`src/rtl/fetch_stage.sv`:
```
// fetch_stage: program counter, instruction fetch and IF/ID pipeline register with stall, redirect and halt
module fetch_stage #(
  parameter int PC_WIDTH = 32,
  parameter logic [PC_WIDTH-1:0] RESET_PC = '0,
  parameter int IMEM_DEPTH = 256,
  parameter logic [31:0] NOP_INSTR = 32'h00000013
) (
  input  logic                clk,
  input  logic                reset,
  input  logic                stall,
  input  logic                redirect_valid,
  input  logic [PC_WIDTH-1:0] redirect_pc,
  output logic [PC_WIDTH-1:0] imem_addr,
  input  logic [31:0]         imem_instr,
  output logic                ifid_valid,
  output logic [PC_WIDTH-1:0] ifid_pc,
  output logic [PC_WIDTH-1:0] ifid_pc_plus1,
  output logic [31:0]         ifid_instr,
  output logic                fetch_fault,
  output logic [31:0]         fetch_count
);
  typedef enum logic {RUN, HALT} state_e;
  localparam logic [PC_WIDTH-1:0] LIMIT = PC_WIDTH'(IMEM_DEPTH);
  state_e state_q, state_d;
  logic [PC_WIDTH-1:0] pc_q, pc_d, ifid_pc_q, ifid_pc_d, ifid_pc_plus1_q, ifid_pc_plus1_d;
  logic [31:0] ifid_instr_q, ifid_instr_d, fetch_count_q, fetch_count_d;
  logic ifid_valid_q, ifid_valid_d, oob;
  assign oob = pc_q >= LIMIT;
  assign imem_addr = pc_q;
  assign ifid_valid = ifid_valid_q;
  assign ifid_pc = ifid_pc_q;
  assign ifid_pc_plus1 = ifid_pc_plus1_q;
  assign ifid_instr = ifid_instr_q;
  assign fetch_count = fetch_count_q;
  assign fetch_fault = state_q == HALT;
  // Next state: redirect beats the range check, which beats stall; HALT freezes everything
  always_comb begin
    state_d = state_q;
    pc_d = pc_q;
    ifid_valid_d = ifid_valid_q;
    ifid_pc_d = ifid_pc_q;
    ifid_pc_plus1_d = ifid_pc_plus1_q;
    ifid_instr_d = ifid_instr_q;
    fetch_count_d = fetch_count_q;
    if (state_q == RUN) begin
      if (redirect_valid || oob) begin
        state_d = redirect_valid ? RUN : HALT;
        pc_d = redirect_valid ? redirect_pc : pc_q;
        ifid_valid_d = 1'b0;
        ifid_pc_d = '0;
        ifid_pc_plus1_d = '0;
        ifid_instr_d = NOP_INSTR;
      end else if (!stall) begin
        pc_d = pc_q + 1'b1;
        ifid_valid_d = 1'b1;
        ifid_pc_d = pc_q;
        ifid_pc_plus1_d = pc_q + 1'b1;
        ifid_instr_d = imem_instr;
        fetch_count_d = fetch_count_q + 1'b1;
      end
    end
  end
  // Register all fetch state; reset overrides every input including HALT
  always_ff @(posedge clk) begin
    if (reset) begin
      state_q <= RUN;
      pc_q <= RESET_PC;
      ifid_valid_q <= 1'b0;
      ifid_pc_q <= '0;
      ifid_pc_plus1_q <= '0;
      ifid_instr_q <= NOP_INSTR;
      fetch_count_q <= '0;
    end else begin
      state_q <= state_d;
      pc_q <= pc_d;
      ifid_valid_q <= ifid_valid_d;
      ifid_pc_q <= ifid_pc_d;
      ifid_pc_plus1_q <= ifid_pc_plus1_d;
      ifid_instr_q <= ifid_instr_d;
      fetch_count_q <= fetch_count_d;
    end
  end
endmodule

```
`config.mk`:
```
export PLATFORM = ihp-sg13g2
export DESIGN_NAME = fetch_stage
export DESIGN_NICKNAME = d
export VERILOG_FILES = /design/src/rtl/fetch_stage.sv
export SDC_FILE = /design/constraint.sdc
export NUM_CORES = 1
export LEC_CHECK = 0
export BUFFER_PORTS_ARGS = -buffer_cell sg13g2_buf_2
export CAP_MARGIN = 20
export CORE_ASPECT_RATIO = 0.75
export CORE_MARGIN = 22
export CORE_UTILIZATION = 49
export CTS_CLUSTER_SIZE = 6
export DETAILED_ROUTE_END_ITERATION = 8
export HOLD_SLACK_MARGIN = 0.1
export PLACE_DENSITY = 0.82
export SLEW_MARGIN = 15
export SYNTH_ARGS = -nofsm -noshare
export SYNTH_HDL_FRONTEND = slang
export SYNTH_SLANG_ARGS = --single-unit
```
`constraint.sdc`:
```
create_clock -name clk -period 1.9 [get_ports clk]
set_input_delay 0.57 -clock clk [delete_from_list [all_inputs] [get_ports clk]]
set_output_delay 0.57 -clock clk [all_outputs]
set_load 0.1 [all_outputs]
```
---- After elaboration in Yosys (flattened, before gate mapping) ----
Cells that the tools add are included.
cells by class
  $add $sub $neg .......................... 2
  muxes and demuxes ....................... 13
  magnitude comparators ................... 1
  bitwise operators ....................... 3
  eq/ne operators ......................... 2
  reductions and logical operators ........ 4
operator list
  cell                                                                 number
  two-way mux 32 bit                                                   8
  adder 32 x 1 -> 32 bit (second input constant)                       2
  greater-or-equal comparator 32 x 9 -> 1 bit (second input constant)  1
  AND reduction 3 bit                                                  2
  two-way mux 1 bit                                                    5
  inverter 1 bit                                                       3
  inequality test 2 x 1 -> 1 bit (second input constant)               1
  inequality test 2 bit (second input constant)                        1
  AND reduction 2 bit                                                  1
  logical OR 1 bit                                                     1
word-level totals
  logic and storage cells ................. 32
  output and inout port bits .............. 162
  flip-flop bits (word level) ............. 162
  input bits .............................. 68

---- Depth between registers and ports, before layout ----
Gate-level depths: netlist of the first run.
  word-level depth ........................ 4
  gate-level depth with buffers ........... 11
  gate-level depth less buffers ........... 6

---- Worst setup path after synthesis of the first run ----
No wires, ideal clock.
  kind .................................... input-to-reg
  from .................................... input redirect_valid
  to ...................................... register fetch_count_q[30] (netlist: fetch_count[30])
  library setup time ...................... 0.124 ns
  buffers on the path ..................... 3
  setup slack ............................. 0.121 ns
  data arrival time ....................... 1.655 ns
  cell stages on the path ................. 9
  required time ........................... 1.776 ns
  path through ............................ buf_8 -> nor4_2 -> nand4_1 -> buf_4 -> nor4_2 -> buf_8 -> nand3_1 -> xor2_1 -> nor2_1
between the ends
  word-level cells in the longest chain between the ends .. 3
RTL lines
  item                           RTL line  source
  from (decl)                    11        input logic redirect_valid,
  logical OR 1 bit               46        if (redirect_valid || oob) begin
  inverter 1 bit (no line)       --
  AND reduction 3 bit (no line)  --
  to (signal assigned)           80        fetch_count_q <= fetch_count_d;
  to (decl)                      26        logic [31:0] ifid_instr_q, ifid_instr_d, fetch_count_q, fetch_count_d;
Every way passes these cells.
A chain may end at the register's enable or synchronous reset.

---- Worst setup path after layout of the first run ----
  from .................................... register pc_q[9] (netlist: imem_addr[9])
  to ...................................... register fetch_count_q[31] (netlist: fetch_count[31])
between the ends
  word-level cells in the longest chain between the ends .. 4
RTL lines
  item                                         RTL line  source
  from (decl)                                  25        logic [PC_WIDTH-1:0] pc_q, pc_d, ifid_pc_q, ifid_pc_d, ifid_pc_plus1_q, ifid_pc_plus1_d;
  from (signal assigned)                       75        pc_q <= pc_d;
  greater-or-equal comparator 32 x 9 -> 1 bit  28        assign oob = pc_q >= LIMIT;
  logical OR 1 bit                             46
  inverter 1 bit (no line)                     --
  AND reduction 3 bit (no line)                --
Every way passes these cells.

==> results of run 1 <==
worst register-to-register path, stage delays in order, from the launching register on:
cell and delay (ns):
dfrbpq_1 0.19, nor4_2 0.19, nand3_1 0.24, buf_1 0.17, nor4_2 0.19, buf_2 0.17, nand4_1 0.17, xor2_1 0.13
nor2_1 0.06
sequential cells by signal, summed over array words and instances, names as in the netlist:
register / count
fetch_count: 32
fetch_fault: 1
ifid_instr: 32
ifid_pc: 8
ifid_pc_plus1: 9
ifid_valid: 1
imem_addr: 32
worst max path at each step:
stage	startpoint	end	slack, ns	depth (start not counted)
2_1_floorplan	redirect_valid	fetch_count[30]	0.12	9
3_3_place_gp	redirect_valid	fetch_count[26]	0.08	9
3_5_place_dp	redirect_valid	imem_addr[21]	0.08	9
4_1_cts	imem_addr[9]	fetch_count[31]	0.28	8
5_1_grt	imem_addr[9]	fetch_count[31]	0.12	8
6_report	imem_addr[9]	fetch_count[31]	0.28	8
synthesized netlist by cell type (2+ instances only):
library cell  count  area [um2]
nand3_1          44         399
buf_8             2        47.2
nand2b_1          7        63.5
a21o_1            2        25.4
and2_1            4        36.3
buf_2             9        81.6
and3_1            7        88.9
xor2_1           31         450
nand2_1          40         290
inv_1            11        59.9
or2_1             2        18.1
and4_1            4        58.1
nor3_1           15         136
buf_4             4        58.1
nand4_1          10         109
nor4_2            7         152
a21oi_1          35         318
nor2_1           95         689
a22oi_1          45         488
a221oi_1          2        29.0
o21ai_1           7        63.5
dfrbpq_1        115        5630
buf_1            78         566
xnor2_1           8         116
layout make-up:
class | count | area, um2
Clock inverter | 13 | 70.8
Inverter | 11 | 59.9
Clock buffer | 49 | 1500
Multi-Input combinational cell | 371 | 3620
Timing Repair Buffer | 247 | 2220
Fill cell | 907 | 5690
Sequential cell | 115 | 5630
Tie cell | 162 | 1180
kinds of logic (layout without fill, tap and decap cells):
kind of cell,count (synthesis),after routing
other,2,162
AOI/OAI and AO/OA,92,92
and+or+nand+nor,239,239
muxes,1,1
DFF,115,115
buffers and inverters,104,320
xor gates and xnor gates,39,39
power by group:
group	total (mW)	internal, mW	switching (mW)
registers	3.40	3.35	0.0481
clock network	3.47	2.51	0.962
logic	0.765	0.160	0.605
stage by stage:
step | hold WS (ns) | util [%]
floorplan | 0.551 | -
global placement | 0.292 | 63.6
detailed placement | 0.297 | 63.6
CTS | 0.303 | 71.5
global route | 0.316 | 71.5
finish | 0.298 | 71.5
routing by layer:
| layer | GRT usage (%) | share of wire, % | vias up |
|---|---|---|---|
| Metal5 | 0 | 0 | - |
| Metal4 | 0.0381 | 1.3 | 0 |
| Metal3 | 15.1 | 45 | 70 |
| Metal2 | 23.2 | 54 | 2194 |
| Metal1 | - | - | 2645 |
==> results.sh, run 1 <==
export IMPL_dp_cells=906
export IMPL_end_kind="flop"
export IMPL_dieArea_mm2=0.0353
export IMPL_drtIter0Drc=246
export IMPL_max_freq_mhz=616
export IMPL_dr_wl_metal4_um=320
export IMPL_tap_cells=0
export IMPL_synth_seq_cells=115
export IMPL_ctsResizeCount=0
export IMPL_hpwlAfterDp_um=19400
export IMPL_final_common_cell="buf_2"
export IMPL_ctsHtreeMaxLevel=5
export IMPL_finalSetupTns_ns=0
export IMPL_holdPathStages=2
export IMPL_rsz0062_at_grt="false"
export IMPL_critPathBufInv=2
export IMPL_setup_ws_ns=0.276
export IMPL_yosysWarnings=1
export IMPL_crit_chain="nor4_2 > nand3_1 > buf_1 > nor4_2 > buf_2 > nand4_1 > xor2_1 > nor2_1"
export IMPL_drv_fanout=1
export IMPL_cellLeakagePower_nw=459
export IMPL_synth_main_ff_cell="dfrbpq_1"
export IMPL_cts_setup_buffers=0
export IMPL_final_cells=968
export IMPL_worst_hold_path_endpoint="ifid_valid"
export IMPL_relSlewSlack_pct=89.1
export IMPL_mostFrequentLayoutCells="buf_2, dfrbpq_1, tiehi"
export IMPL_synth_distinct_cells=32
export IMPL_yosys_area_share_simple_pct=20.8
export IMPL_finalCriticalPeriod_ns=1.62
export IMPL_via_per_inst=5.07
export IMPL_critPathMaxStageDelay_ns=0.24
export IMPL_rrSetupSlack_ns=0.28
export IMPL_die_w_um=210
export IMPL_cts_root_buf="buf_8"
export IMPL_wl_metal3_um=11100
export IMPL_worst_ep_arrival_time_ns=1.86
export IMPL_wl_um=24800
export IMPL_drive_above_1_share_pct=26.7
export IMPL_grt_start_max_net_pins=17
export IMPL_irDropWorstVdd_mv=9.83
export IMPL_diodes=0
export IMPL_remaining_drc_errors=0
export IMPL_synth_comb_area_leader="simple AND/OR/NAND/NOR gates"
export IMPL_cp_required_ns=2.14
export IMPL_grt_overflow=0
export IMPL_violations="fanout limit"
export IMPL_crit_family="simple AND/OR/NAND/NOR gates"
export IMPL_nets=1025
export IMPL_clock_sinks=115
export IMPL_synth_xor_area_share_pct=5.62
export IMPL_start_util_pct=50.5
export IMPL_worstPathMaxFanout=8
export IMPL_cts_tree="built"
export IMPL_syn_avg_cell_area_um2=17.0
export IMPL_worstMarginPinSlew_ns=0.274
export IMPL_power_mw=7.64
export IMPL_cts_made_buffers=49
export IMPL_status="finished with violations"
export IMPL_seq_area_frac_synth_pct=55.9
export IMPL_crit_type="flop to flop"
export IMPL_drv_slew=0
export IMPL_r2r_cells=8
export IMPL_ctsHoldBuffers=0
export IMPL_rows=32
export IMPL_syn_cell_area_mm2=0.0101
export IMPL_maxCapViolCount=0
export IMPL_clk_latency_ns=0.36
export IMPL_clockBufferDepth=3
export IMPL_die_height_um=168
export IMPL_crit_path_frequent_cell="nor4_2"
export IMPL_powerDensity_mw_per_mm2=535
export IMPL_place_ws_ns=0.0792
export IMPL_start_kind="flop"
export IMPL_grt_pass1_vias=5111
export IMPL_slowest_stage="nand3_1"
export IMPL_hold_violations=0
export IMPL_synthCells=592
export IMPL_placedInstanceArea_mm2=0.0127
export IMPL_r2r_start="imem_addr[9]"
export IMPL_r2r_end="fetch_count[31]"
export IMPL_stdcell_area_mm2=0.0143
export IMPL_wl_metal2_um=13400
export IMPL_hold_path_class="flop to flop"
export IMPL_port_buffer_count=182
export IMPL_setup_violations_final=0
export IMPL_first_pass_iters=4
export IMPL_hp_start="ifid_valid"
export IMPL_io_pins=230
export IMPL_grt_pass1_wl_um=37100
export IMPL_antenna_found_initial=0
export IMPL_wl_per_cell_um=25.6
export IMPL_grtUsageTotal_pct=9.33
export IMPL_place_gp_congestion=0.593
export IMPL_via_count=4909
export IMPL_muxShareOfSynthArea_pct=0.180
export IMPL_clk_pin_slew_worst_paths_ns=0.02
export IMPL_drtAntennaViolNets=0
export IMPL_core_area_mm2=0.0200
export IMPL_synth_compound_area_share_pct=9.31
export IMPL_synthToLayoutAreaGrowth_pct=41.8
export IMPL_timing_clock_skew_ns=0.00525
export IMPL_period_share_pct=85.5
No activity file was read; power rests on OpenSTA's default activity.
==> inputs of run 2 (changes only) <==
- CELL_PAD_IN_SITES_DETAIL_PLACEMENT: not set -> 2
- CELL_PAD_IN_SITES_GLOBAL_PLACEMENT: not set -> 2
- CORE_UTILIZATION: 49 -> 30
- PLACE_DENSITY: 0.82 -> not set
- PLACE_DENSITY_LB_ADDON: not set -> 0.1
==> run 2 against run 1 <==
  * The flow still finishes with violations (fanout limit)
  * Sequential share of layout area is 0.37 points lower
  * Flip-flop and latch count unchanged
  * Worst hold slack gained 0.0075 ns
  * Largest cell class unchanged
==> results.sh, run 2 (synthesized netlist as in run 1, its figures left out) <==
export IMPL_nets=1025
export IMPL_via_per_inst=5.09
export IMPL_cts_tree="built"
export IMPL_clock_sinks=115
export IMPL_n_fill_cell=2160
export IMPL_cts_root_buf="buf_8"
export IMPL_finalCriticalPeriod_ns=1.64
export IMPL_grt_pass1_vias=5708
export IMPL_wl_um=30200
export IMPL_stdcell_area_mm2=0.0144
export IMPL_status="finished with violations"
export IMPL_worstMarginPinSlew_ns=0.309
export IMPL_clk_latency_ns=0.37
export IMPL_worstPathMaxFanout=8
export IMPL_placedInstanceArea_mm2=0.0128
export IMPL_ctsHtreeMaxLevel=5
export IMPL_cts_made_buffers=49
export IMPL_dieArea_mm2=0.0518
export IMPL_grt_overflow=0
export IMPL_rsz0062_at_grt="false"
export IMPL_maxCapViolCount=0
export IMPL_cp_required_ns=2.14
export IMPL_hold_violations=0
export IMPL_wl_per_cell_um=31.2
export IMPL_multiInputGateArea_mm2=0.00362
export IMPL_wl_metal2_um=16700
export IMPL_rows=41
export IMPL_period_share_pct=86.5
export IMPL_die_w_um=256
export IMPL_first_pass_iters=4
export IMPL_wl_metal3_um=13500
export IMPL_remaining_drc_errors=0
export IMPL_antenna_found_initial=0
export IMPL_end_kind="flop"
export IMPL_ctsHoldBuffers=0
export IMPL_cellLeakagePower_nw=1210
export IMPL_final_common_cell="buf_2"
export IMPL_clockBufferDepth=3
export IMPL_ctsResizeCount=0
export IMPL_grtUsageTotal_pct=7.73
export IMPL_drtAntennaViolNets=0
export IMPL_dr_wl_metal4_um=24
export IMPL_cts_setup_buffers=0
export IMPL_core_area_mm2=0.0327
export IMPL_diodes=0
export IMPL_mostFrequentLayoutCells="buf_2, dfrbpq_1, tiehi"
export IMPL_crit_type="flop to flop"
export IMPL_hold_path_class="flop to flop"
export IMPL_drtIter0Drc=163
export IMPL_violations="fanout limit"
export IMPL_io_pins=230
export IMPL_clk_pin_slew_worst_paths_ns=0.03
export IMPL_setup_ws_ns=0.257
export IMPL_start_kind="flop"
export IMPL_powerDensity_mw_per_mm2=537
export IMPL_relSlewSlack_pct=87.7
export IMPL_hpwlAfterDp_um=24400
export IMPL_via_count=4930
export IMPL_die_height_um=203
export IMPL_tap_cells=0
export IMPL_synthToLayoutAreaGrowth_pct=43.1
export IMPL_place_gp_congestion=0.601
export IMPL_start_util_pct=30.8
export IMPL_grt_pass1_wl_um=45100
export IMPL_final_core_utilization_pct=44.1
export IMPL_grt_start_max_net_pins=17
export IMPL_setup_violations_final=0
export IMPL_top_layer="Metal4"
export IMPL_drv_fanout=1
export IMPL_max_freq_mhz=609
export IMPL_worst_ep_arrival_time_ns=1.88
export IMPL_drive_above_1_share_pct=27.6
export IMPL_timing_clock_skew_ns=0.00421
export IMPL_place_ws_ns=-0.0816
export IMPL_drv_slew=0
export IMPL_irDropWorstVdd_mv=9.25
export IMPL_port_buffer_count=182
export IMPL_regArea_mm2=0.00563
-- run 2: stage by stage --
step,power (mW),TNS [ns],std cells,hold slack (ns)
2_1_floorplan,4.02,0,752,0.551
3_3_place_gp,4.21,-0.710,903,0.292
3_5_place_dp,4.22,-1.11,903,0.298
4_1_cts,7.77,0,965,0.305
5_1_grt,7.99,0,968,0.319
6_report,7.74,0,968,0.305
-- run 2: worst max-delay path: stages (launching register included) --
cell and delay (ns):
dfrbpq_1 0.20, nor3_1 0.22, nand4_1 0.17, buf_4 0.13
or2_2 0.17, a21oi_2 0.17, buf_1 0.20, nand3_1 0.15
a21oi_1 0.10
-- run 2: where the power goes --
part | switching (mW) | internal (mW) | total (mW)
clock | 1.01 | 2.51 | 3.52
combinational | 0.629 | 0.186 | 0.815
sequential | 0.0490 | 3.35 | 3.40
-- run 2: metal layers --
metal   GRT usage [%]  vias up
Metal1              -     2657
Metal4              0        0
Metal5              0        -
Metal2           19.0     2259
Metal3           12.6       14
-- run 2: worst paths after layout --
check	start	to	slack, ns	cells past startpoint
setup / recovery	imem_addr[24]	imem_addr[18]	0.26	8
hold / removal	ifid_pc[3]	ifid_pc[3]	0.31	2
setup reg to reg	imem_addr[24]	imem_addr[18]	0.26	8
hold reg to reg	ifid_pc[3]	ifid_pc[3]	0.31	2
-- run 2: cell type report --
type	instances	share of cell area [%]
clock buffers	49	10.4
clock inverters	13	0.491
inverters	11	0.415
multi-input cells	371	25.1
flip-flops and latches	115	39.1
tie cells	162	8.15
repair buffers	247	16.4
